### config.mk
export PLATFORM = asap7
export DESIGN_NAME = weight_row_streamer
export DESIGN_NICKNAME = d
export VERILOG_FILES = /design/src/rtl/weight_row_streamer.sv
export SDC_FILE = /design/constraint.sdc
export NUM_CORES = 1
export LEC_CHECK = 0
export BUFFER_PORTS_ARGS = -buffer_cell BUFx4_ASAP7_75t_R
export CAP_MARGIN = 20
export CORE_ASPECT_RATIO = 0.5
export CORE_MARGIN = 1
export CORE_UTILIZATION = 29
export CORNER = TC
export CTS_CLUSTER_DIAMETER = 50
export DETAILED_ROUTE_END_ITERATION = 16
export PLACE_DENSITY = 0.5
export SLEW_MARGIN = 20
export SYNTH_ARGS = -nofsm -noshare
export SYNTH_HDL_FRONTEND = slang
export SYNTH_SLANG_ARGS = --single-unit
export TNS_END_PERCENT = 30
### constraint.sdc
# times in ps, capacitances in fF
create_clock -name clock -period 520 [get_ports clock]
set_input_delay 26 -clock clock [delete_from_list [all_inputs] [get_ports clock]]
set_output_delay 26 -clock clock [all_outputs]
set_load 2 [all_outputs]
### src/rtl/weight_row_streamer.sv
// Reads consecutive rows from the weight bank and streams each row's three packed
// signed weights, sign-extended, to the MAC datapath over a valid/ready handshake.
module weight_row_streamer #(
   parameter int Amba_Addr_Depth = 12,
   parameter int WeightPrecision = 5,
   parameter int WeightRowWidth  = 15,
   parameter int OutWidth        = 16
) (
   input  logic                        clock,
   input  logic                        reset,
   input  logic                        start,
   input  logic [Amba_Addr_Depth-1:0]  base_addr,
   input  logic [Amba_Addr_Depth:0]    row_count,
   output logic [1:0]                  bank_control,
   output logic [Amba_Addr_Depth:0]    bank_address,
   input  logic [WeightRowWidth-1:0]   bank_data,
   output logic [OutWidth-1:0]         w_data,
   output logic                        w_valid,
   input  logic                        w_ready,
   output logic                        w_last,
   output logic                        busy,
   output logic                        done
);

   localparam int AW = Amba_Addr_Depth + 1;
   localparam logic [1:0] CTRL_READ = 2'b10;
   localparam logic [1:0] CTRL_NONE = 2'b00;

   typedef enum logic [2:0] {S_IDLE, S_ISSUE, S_WAIT, S_EMIT, S_DONE} state_t;

   state_t                       state_reg;
   logic [Amba_Addr_Depth-1:0]   addr_reg;
   logic [AW-1:0]                count_reg;
   logic [AW-1:0]                row_idx_reg;
   logic [WeightRowWidth-1:0]    row_reg;
   logic [1:0]                   lane_reg;
   logic [OutWidth-1:0]          row_lane [3];
   logic [OutWidth-1:0]          bank_lane0;
   logic [Amba_Addr_Depth-1:0]   addr_next;
   logic                         last_row;

   // Sign-extended view of each packed lane of the captured row.
   generate
      for (genvar gi = 0; gi < 3; gi++) begin : g_lane
         assign row_lane[gi] = OutWidth'($signed(row_reg[gi*WeightPrecision +: WeightPrecision]));
      end
   endgenerate

   assign bank_lane0 = OutWidth'($signed(bank_data[WeightPrecision-1:0]));
   assign addr_next  = addr_reg + Amba_Addr_Depth'(1);
   assign last_row   = (row_idx_reg == count_reg - AW'(1));

   always_ff @(posedge clock or negedge reset) begin
      if (!reset) begin
         state_reg    <= S_IDLE;
         addr_reg     <= '0;
         count_reg    <= '0;
         row_idx_reg  <= '0;
         row_reg      <= '0;
         lane_reg     <= '0;
         bank_control <= CTRL_NONE;
         bank_address <= '0;
         w_data       <= '0;
         w_valid      <= 1'b0;
         w_last       <= 1'b0;
         busy         <= 1'b0;
         done         <= 1'b0;
      end else begin
         case (state_reg)
            S_IDLE: begin
               if (start) begin
                  busy <= 1'b1;
                  if (row_count != '0) begin
                     addr_reg     <= base_addr;
                     count_reg    <= row_count;
                     row_idx_reg  <= '0;
                     bank_control <= CTRL_READ;
                     bank_address <= {1'b0, base_addr};
                     state_reg    <= S_ISSUE;
                  end else begin
                     done      <= 1'b1;
                     state_reg <= S_DONE;
                  end
               end
            end
            S_ISSUE: begin
               bank_control <= CTRL_NONE;
               state_reg    <= S_WAIT;
            end
            S_WAIT: begin
               row_reg   <= bank_data;
               lane_reg  <= 2'd0;
               w_data    <= bank_lane0;
               w_valid   <= 1'b1;
               w_last    <= 1'b0;
               state_reg <= S_EMIT;
            end
            S_EMIT: begin
               // Outputs only advance on a handshake, so they hold during stalls.
               if (w_ready) begin
                  if (lane_reg != 2'd2) begin
                     lane_reg <= lane_reg + 2'd1;
                     w_data   <= (lane_reg == 2'd0) ? row_lane[1] : row_lane[2];
                     w_last   <= (lane_reg == 2'd1) && last_row;
                  end else begin
                     w_valid <= 1'b0;
                     w_last  <= 1'b0;
                     if (last_row) begin
                        done      <= 1'b1;
                        state_reg <= S_DONE;
                     end else begin
                        row_idx_reg  <= row_idx_reg + AW'(1);
                        addr_reg     <= addr_next;
                        bank_control <= CTRL_READ;
                        bank_address <= {1'b0, addr_next};
                        state_reg    <= S_ISSUE;
                     end
                  end
               end
            end
            S_DONE: begin
               done      <= 1'b0;
               busy      <= 1'b0;
               state_reg <= S_IDLE;
            end
            default: state_reg <= S_IDLE;
         endcase
      end
   end

endmodule

==> impl_metrics.ini, run 1 <==
[clock_tree]
clkLatencyLatePin_ps = 63
cts-resized-gates = 0
cts.root.buffer_cell = BUFx4_ASAP7_75t_R
clock_tree_from_tritoncts = done
clock-sinks = 63
cts.htree.levels = 3
clock_tree.buffer_depth = 2
cts_buffers = 9
clock_slew_seen_by_the_registers_of_the_worst_setup_and_hold_paths_ps = 21

[synthesis]
ys_warn_count = 1
syn-cell-area_um2 = 59.66
ys_async_sr_fraction_pct = 100.0
gate_count_of_the_mapped_netlist = 445
ys_ff_latch = 63
seq_area_frac_synth_pct = 40.03
synth.distinct_cells = 33
dominantRegCellSynth = DFFASRHQNx1_ASAP7_75t_R
synth_area_per_cell_um2 = 0.1341

[final_layout]
seqCellArea_um2 = 23.88
design_area_um2 = 72.58
final_nets = 626
multiInputGateArea_um2 = 30.30
post_route_cells_drive_above_1_share_pct = 33.68
area_growth_from_synthesis_to_layout_pct = 21.65
n_fill_cell = 1020
fin_util_pct = 35.88
antenna_cells_inserted = 0

[floorplan]
floorplan.core_area_um2 = 202.3
core.rowCount = 37
start_util_pct = 29.49
die_outline_area_um2 = 270.6
floorplan.die.height_um = 12.14
ioPinCount = 79
die_w_um = 22.28

[routing]
drcViolationCount = 0
final_antenna_net_count = 0
wire_per_inst_um = 1.983
routed_wl_mm = 1.307
drt-vias-per-instance = 6.775
first_iter_violations = 112
dr.pass1.iters = 4
vias = 4465

[critical_path]
critPathMaxStageDelay_ps = 84
regToRegEndpoint = row_idx_reg[5]
r2r.worst_path.cells = 8
critical_path.max_fanout = 34
regToRegSetupSlack_ps = 42
endpoint_kind = register
crit_chain = AND4x2 > AND5x1 > XNOR2x2 > OR4x1 > OR5x1 > BUFx3 > NAND2x1 > OAI22x1
cp.arrival_ps = 533
required_time_of_the_worst_setup_path_ps = 575
worstReg2RegStart = count_reg[1]
critPathLaunchType = register
critPathKind = reg -> reg
crit_slowest_cell = DFFASRHQNx1_ASAP7_75t_R

[hold_path]
min_path_type = in -> reg
holdPathStages = 4
whs_endpoint = bank_address[11]
min_from = base_addr[11]

[timing]
worstMarginPinSlew_ps = 188.3
finalCritPeriodShare_pct = 91.86
slew-limit-headroom_pct = 41.17
timing.fmax_mhz = 2093
setup_repair_after_global_routing_missed_its_margin = no
hold_violations = 0
number_of_endpoints_failing_setup_at_the_final_stage = 0
final_max_slew_viol_count = 0
fin_skew_ps = 4.000
final_period_minus_worst_setup_slack_ps = 477.7
setup_total_negative_slack_ps = 0

[pwr]
power_density_nw_per_um2 = 12890
ir_worst_vdd_uv = 2584
cellLeakagePower_nw = 52.14

[global_route]
m2_usage_pct = 13.57
grt_start_max_net_pins = 64
globalRoutem3Util_pct = 11.55
grt_total_usage_pct = 5.988
grt_busiest_layer = M2
globalRouteOverflowTotal = 0
grt_first_pass_wirelength_mm = 2.081
grt.m4_usage_pct = 2.182
via_count_of_the_first_global_routing_pass = 4285

[run]
drv.max_cap_violation_count = 0

[place]
placed_area_um2 = 69.21
io_buffer_count = 76
gp_congestion = 0.5251
detailedPlacementHpwl_um = 921.9

[run_status]
run_status = finished clean
-- report_power, final --
part	internal, mW	switching [mW]	leakage (nW)
Combinational	0.277	0.247	39.2
Sequential	0.226	0.0809	10.9
Clock	0.0555	0.0495	2.00
-- final cells by class --
| cell class | instances | area share, % |
|---|---|---|
| Tap cell | 74 | 2.973 |
| Inverter | 44 | 2.652 |
| Timing Repair Buffer | 104 | 13.58 |
| Clock buffer | 14 | 2.230 |
| Multi-Input combinational cell | 295 | 41.74 |
| Sequential cell | 63 | 32.90 |
| Tie cell | 65 | 3.917 |
-- cell families (layout without fill, tap and decap cells) --
kind of cell | Yosys count | after routing | share of synthesized area (%)
and+or+nand+nor | 141 | 141 | 21.75
AOI/OAI and AO/OA | 136 | 136 | 24.14
buffers and inverters | 85 | 162 | 9.042
DFF | 63 | 63 | 40.03
xor gates and xnor gates | 18 | 18 | 4.888
other | 2 | 65 | 0.1466
-- metrics by stage --
step           hold slack (ps)  power, mW  std cells  setup WS, ps
2_1_floorplan            4.837     0.7437        508         112.8
3_3_place_gp             57.07     0.8348        621         59.51
3_5_place_dp             57.14     0.8354        621         55.44
4_1_cts                 0.9771     0.9447        659         52.64
5_1_grt                 0.5776     0.9781        659         37.10
6_report                 4.386     0.9353        659         42.32
-- layer usage --
layer,wire length [um],vias to the layer above
M1,-,1738
M2,551,2446
M3,613,211
M4,84,70
M5,56,0
M6,0,0
M7,0,-
-- cell usage in the layout (no fill, tap or decap) --
master	instances
BUFx4_ASAP7_75t_R	85
DFFASRHQNx1_ASAP7_75t_R	63
TIEHIx1_ASAP7_75t_R	63
AO21x1_ASAP7_75t_R	49
INVx1_ASAP7_75t_R	44
NAND2x1_ASAP7_75t_R	34
AND3x1_ASAP7_75t_R	31
BUFx2_ASAP7_75t_R	26
OA211x2_ASAP7_75t_R	23
OA21x2_ASAP7_75t_R	22
AOI21x1_ASAP7_75t_R	20
NOR2x1_ASAP7_75t_R	18
OR3x1_ASAP7_75t_R	13
OR4x1_ASAP7_75t_R	12
XNOR2x2_ASAP7_75t_R	11
AND4x1_ASAP7_75t_R	10
AND2x2_ASAP7_75t_R	9
OAI21x1_ASAP7_75t_R	9
OAI22x1_ASAP7_75t_R	7
OR2x2_ASAP7_75t_R	6
XOR2x2_ASAP7_75t_R	5
BUFx3_ASAP7_75t_R	4
OR5x1_ASAP7_75t_R	3
NOR3x1_ASAP7_75t_R	2
AND5x1_ASAP7_75t_R	2
XNOR2x1_ASAP7_75t_R	2
AO32x1_ASAP7_75t_R	2
AO22x1_ASAP7_75t_R	2
TIELOx1_ASAP7_75t_R	2
BUFx8_ASAP7_75t_R	2
AND4x2_ASAP7_75t_R	1
OA22x2_ASAP7_75t_R	1
AO33x2_ASAP7_75t_R	1
BUFx10_ASAP7_75t_R	1
-- what timing repair did --
item / in CTS / in global routing
endpoints found under the hold margin: 69 / 0
setup buffers: 0 / 0
hold buffers: 24 / 0
-- how the worst max path moves through the flow --
stage,from,end
detailed placement,count_reg[1],bank_address[1]
CTS,count_reg[1],row_idx_reg[5]
global route,count_reg[1],row_idx_reg[1]
floorplan,count_reg[1],bank_address[1]
finish,count_reg[1],row_idx_reg[5]
global placement,count_reg[1],bank_address[1]
-- critical path, delay by kind of cell (launching register included) --
family	cells	cell delay [ps]
buffers and inverters	1	43
AO/OA/AOI/OAI	1	21
flip-flops	1	84
XOR/XNOR	1	36
AND/OR/NAND/NOR	5	267
-- synthesized netlist by cell type (all sizes together), types with 11 or more instances --
cell type  number  area, um2
OR4            12      1.225
AND4           11      1.137
OR3            13      1.137
XNOR2          13      2.114
AND3           31      2.712
BUF            41      3.470
AO21           49      4.287
NOR2           18      1.575
DFFASRHQN      63      23.88
AOI21          20      2.333
INV            44      1.925
OA21           22      2.245
NAND2          34      2.974
OA211          23      2.683
(Power assumes the default switching activity.)
==> run 2: changes to the inputs <==
- clock period: 520 -> 543 ps (I/O delays scaled with it)
==> run 2 against run 1 <==
- sequential power shrank 5%
- critical path depth is the same
- via count grew 2.5%
- non-clock buffer count grew 1
- highest routed layer unchanged
- maximum frequency shrank 3.0%
- cell count grew 0.46%
- die area is the same
- final area grew 0.40%
- core utilization grew 0.14 points
- sequential cell count is the same
==> impl_metrics.ini, run 2 (synthesized netlist as in run 1, its figures left out) <==
[run_status]
run_status = finished clean

[floorplan]
start_util_pct = 29.49
ioPinCount = 79
floorplan.die.height_um = 12.14
core.rowCount = 37
floorplan.core_area_um2 = 202.3
die_w_um = 22.28
die_outline_area_um2 = 270.6

[timing]
setup_repair_after_global_routing_missed_its_margin = no
final_period_minus_worst_setup_slack_ps = 492.6
fin_skew_ps = 4.866
final_max_slew_viol_count = 0
hold_violations = 0
setup_total_negative_slack_ps = 0
timing.fmax_mhz = 2030
finalCritPeriodShare_pct = 90.71
slew-limit-headroom_pct = 41.86
worstMarginPinSlew_ps = 186.1
number_of_endpoints_failing_setup_at_the_final_stage = 0

[final_layout]
layout_commonest_cell = BUFx4_ASAP7_75t_R
n_fill_cell = 1006
fin_util_pct = 36.02
final_nets = 627
area_growth_from_synthesis_to_layout_pct = 22.14
layout.cells.most_common_list = BUFx4_ASAP7_75t_R (85), DFFASRHQNx1_ASAP7_75t_R (63), TIEHIx1_ASAP7_75t_R (63), AO21x1_ASAP7_75t_R (49), INVx1_ASAP7_75t_R (44)
antenna_cells_inserted = 0
post_route_cells_drive_above_1_share_pct = 34.01

[global_route]
grt_start_max_net_pins = 64
m2_usage_pct = 14.26
grt.m4_usage_pct = 2.111
via_count_of_the_first_global_routing_pass = 4321
grt_total_usage_pct = 6.093
globalRouteOverflowTotal = 0
grt_first_pass_wirelength_mm = 2.130
globalRoutem3Util_pct = 11.58
grt_busiest_layer = M2

[run]
drv.max_cap_violation_count = 0

[clock_tree]
clock-sinks = 63
clkLatencyLatePin_ps = 64
clock_tree_from_tritoncts = done
cts_buffers = 9
cts.root.buffer_cell = BUFx4_ASAP7_75t_R
clock_slew_seen_by_the_registers_of_the_worst_setup_and_hold_paths_ps = 22
clock_tree.buffer_depth = 2
cts.htree.levels = 3

[critical_path]
cp.arrival_ps = 548
critical_path.max_fanout = 18
endpoint_kind = register
critPathKind = reg -> reg
critPathLaunchType = register
required_time_of_the_worst_setup_path_ps = 598

[routing]
routed_wl_mm = 1.328
vias = 4577
dr.pass1.iters = 3
final_antenna_net_count = 0
wire_per_inst_um = 2.006
first_iter_violations = 134
drcViolationCount = 0
drt-vias-per-instance = 6.914

[pwr]
ir_worst_vdd_uv = 2591
cellLeakagePower_nw = 52.63
power_density_nw_per_um2 = 12390

[place]
detailedPlacementHpwl_um = 943.4
gp_congestion = 0.5333
io_buffer_count = 76

[hold_path]
min_path_type = in -> async
[run 2: cell types whose count changed in the layout (fill, tap and decap cells not counted), sizes merged]
cell	previous run	this run
INV	44	46
BUF	118	119
[run 2: area by class of cell]
type	count	area (um2)	area share, %
well taps	74	2.158	2.961
clock inverters	2	0.1458	0.2001
tie cells	65	2.843	3.902
repair buffers	105	10.00	13.73
inverters	44	1.925	2.641
multi-input cells	295	30.30	41.58
flip-flops and latches	63	23.88	32.77
clock buffers	14	1.618	2.221
[run 2: where the power goes]
part	total [mW]	switching (mW)	internal, mW
clock network	0.105	0.0500	0.0546
logic	0.507	0.241	0.266
registers	0.291	0.0755	0.216
total	0.903	0.366	0.537
[run 2: per-stage QoR]
step,area (um2),power (mW),setup slack (ps),hold WS (ps),cells
after floorplan,62.42,0.7122,135.8,5.987,508
after global placement,69.36,0.8019,64.23,57.09,622
after detailed placement,69.36,0.8028,59.42,57.38,622
after CTS,72.87,0.9104,52.93,3.378,662
after global routing,72.87,0.9435,33.18,2.165,662
final,72.87,0.9032,50.42,5.672,662
[run 2: layer usage]
metal  part of all wire (%)  wire length (um)  up-vias
M1                        -                 -     1742
M2                       42               558     2557
M3                       47               629      208
M4                      6.3                84       70
M5                      4.1                55        0
M6                        0                 0        0
M7                        0                 0        -
[run 2: final timing paths]
path	slack, ps	from	endpoint	depth (start not counted)
worst min register to register	56	w_last	w_last	1
worst max register to register	50	count_reg[2]	row_idx_reg[5]	8
worst max-delay path	50	count_reg[2]	row_idx_reg[5]	8
max in group asynchronous	494	reset	bank_address[9]	2
worst min-delay path	6	reset	row_idx_reg[2]	2
min in group clock	6	base_addr[11]	bank_address[11]	4
[run 2: worst max-delay path, stage by stage (launching register included)]
cell and delay, ps:
DFFASRHQNx1_ASAP7_75t_R 75, AND4x2_ASAP7_75t_R 53, AND5x1_ASAP7_75t_R 46, XNOR2x2_ASAP7_75t_R 37, OR4x1_ASAP7_75t_R 39, OR5x1_ASAP7_75t_R 103
BUFx6f_ASAP7_75t_R 51, NAND2x1_ASAP7_75t_R 54, OAI22x1_ASAP7_75t_R 20
[run 2: repair_timing]
item,CTS,global route
hold endpoints to repair,65,0
resized for setup,0,0
hold buffers,24,0
setup buffers,0,0
==> run 3: changes to the inputs <==
- CORE_ASPECT_RATIO: 0.5 -> not set
==> run 3 against run 2 <==
- critical path depth is the same
- critical path type unchanged
- register-to-register slack gained 17 ps
- sequential share of layout area shrank 0.36 points
==> impl_metrics.ini, run 3 (synthesized netlist as in run 1, its figures left out) <==
[timing]
fin_ws_ps = 67.74
final_max_slew_viol_count = 0
hold_violations = 0
slew-limit-headroom_pct = 33.30
worstMarginPinSlew_ps = 213.4
finalCritPeriodShare_pct = 87.53
setup_repair_after_global_routing_missed_its_margin = no
number_of_endpoints_failing_setup_at_the_final_stage = 0
final_period_minus_worst_setup_slack_ps = 475.3
timing.fmax_mhz = 2104
fin_skew_ps = 3.722
setup_total_negative_slack_ps = 0

[pwr]
ir_worst_vdd_uv = 2218
power.net_switching_mw = 0.3704
intPower_mw = 0.5394
netSwitchingFraction_pct = 40.71
clkPwrFrac_pct = 12.5
power_frac_comb_pct = 54.9
power.share.sequential_pct = 32.6
power_density_nw_per_um2 = 12350
cellLeakagePower_nw = 52.50

[floorplan]
floorplan.die.height_um = 16.34
core.rowCount = 52
floorplan.core_area_um2 = 200.9
die_outline_area_um2 = 267.1
ioPinCount = 79
die_w_um = 16.34
start_util_pct = 29.70

[hold_path]
whs_endpoint = bank_address[11]
holdPathStages = 4
min_from = base_addr[11]
min_path_type = in -> reg

[final_layout]
layout_commonest_cell = BUFx4_ASAP7_75t_R
final_nets = 625
layout.cells.most_common_list = BUFx4_ASAP7_75t_R (85), DFFASRHQNx1_ASAP7_75t_R (63), TIEHIx1_ASAP7_75t_R (63), AO21x1_ASAP7_75t_R (49), INVx1_ASAP7_75t_R (44)
n_fill_cell = 962
antenna_cells_inserted = 0
post_route_cells_drive_above_1_share_pct = 33.79
area_growth_from_synthesis_to_layout_pct = 23.51

[routing]
first_iter_violations = 132
final_antenna_net_count = 0
wire_per_inst_um = 1.933
vias = 4530
dr.pass1.iters = 3
drt-vias-per-instance = 6.565
drcViolationCount = 0
wl_m2_um = 528
routed_wl_mm = 1.334
route.m4.wl_um = 81
detailroute.wirelength.m3_um = 657

[clock_tree]
clkLatencyLatePin_ps = 63
clock-sinks = 63
cts.htree.levels = 3
clock_tree_from_tritoncts = done
clock_tree.buffer_depth = 2
cts-resized-gates = 0
clock_slew_seen_by_the_registers_of_the_worst_setup_and_hold_paths_ps = 22
cts_setup_buffers = 0
holdBufCountCts = 24
cts.root.buffer_cell = BUFx4_ASAP7_75t_R
cts_buffers = 9

[critical_path]
crit_slowest_cell = DFFASRHQNx1_ASAP7_75t_R
required_time_of_the_worst_setup_path_ps = 599
critPathKind = reg -> reg
critPathLaunchType = register
r2r.worst_path.cells = 8
critical_path.max_fanout = 34
endpoint_kind = register
critPathMaxStageDelay_ps = 88
regToRegEndpoint = row_idx_reg[5]
cp.buffers_inverters = 1
crit_cells = 8
crit_chain = AND4x2 > AND5x1 > XNOR2x2 > OR4x1 > OR5x1 > BUFx3 > NAND2x1 > OAI22x1
cp.arrival_ps = 531
regToRegSetupSlack_ps = 68
worstReg2RegStart = count_reg[0]
timing.critical_path.max_delay_family = simple AND/OR/NAND/NOR gates

[global_route]
grt_busiest_layer = M2
grt_first_pass_wirelength_mm = 2.132
grt.m4_usage_pct = 1.927
globalRouteOverflowTotal = 0
grt_total_usage_pct = 6.252
globalRoutem3Util_pct = 12.39
grt_start_max_net_pins = 64
via_count_of_the_first_global_routing_pass = 4354
m2_usage_pct = 13.63

[run_status]
run_status = finished clean

[run]
drv.max_cap_violation_count = 0

[place]
gp_congestion = 0.5309
detailedPlacementHpwl_um = 946.8
io_buffer_count = 76
placement.setup.worst_slack_ps = 70.61
run 3: cell types whose count changed in the layout (fill, tap and decap cells not counted), sizes merged:
cell	change
BUF	-3
INV	+1
run 3: power groups by stage:
stage	clock network, mW	logic [mW]	registers (mW)
final	0.114	0.499	0.297
after detailed placement	0	0.499	0.302
after CTS	0.116	0.503	0.298
after global placement	0	0.495	0.301
after floorplan	0	0.441	0.271
after global routing	0.121	0.525	0.303
run 3: final cells by class:
type | instances | area, um2 | share of cell area (%)
Multi-Input combinational cell | 295 | 30.30 | 41.12
Clock buffer | 13 | 1.677 | 2.275
Inverter | 44 | 1.925 | 2.612
Tap cell | 104 | 3.033 | 4.116
Tie cell | 65 | 2.843 | 3.858
Clock inverter | 3 | 0.2624 | 0.3562
Timing Repair Buffer | 103 | 9.769 | 13.26
Sequential cell | 63 | 23.88 | 32.41
run 3: metrics by stage:
step / hold WS [ps] / util, % / instances / power, mW / area [um2]
2_1_floorplan: 5.987 / - / 508 / 0.7122 / 62.42
3_3_place_gp: 57.44 / 34.84 / 650 / 0.7954 / 70.00
3_5_place_dp: 56.99 / 34.84 / 650 / 0.8002 / 70.00
4_1_cts: 2.924 / 36.68 / 690 / 0.9166 / 73.69
5_1_grt: 0.6391 / 36.68 / 690 / 0.9492 / 73.69
6_report: 5.774 / 36.68 / 690 / 0.9099 / 73.69
run 3: worst max path at each step:
stage / startpoint / end / slack [ps]
3_3_place_gp: count_reg[0] / bank_address[1] / 77
2_1_floorplan: count_reg[1] / bank_address[1] / 136
4_1_cts: count_reg[0] / row_idx_reg[1] / 67
3_5_place_dp: count_reg[0] / bank_address[1] / 71
6_report: count_reg[0] / row_idx_reg[5] / 68
5_1_grt: count_reg[0] / row_idx_reg[1] / 51
run 3: worst reg2reg max path, stage by stage, from the launching register on:
cell,delay (ps)
DFFASRHQNx1_ASAP7_75t_R,88
AND4x2_ASAP7_75t_R,60
AND5x1_ASAP7_75t_R,47
XNOR2x2_ASAP7_75t_R,37
OR4x1_ASAP7_75t_R,38
OR5x1_ASAP7_75t_R,47
BUFx3_ASAP7_75t_R,53
NAND2x1_ASAP7_75t_R,76
OAI22x1_ASAP7_75t_R,22
run 3: metal layers:
layer / share of wire (%) / vias to the layer above
M3: 49 / 199
M7: 0 / -
M6: 0 / 0
M5: 4.9 / 0
M2: 40 / 2529
M4: 6.1 / 65
M1: - / 1737
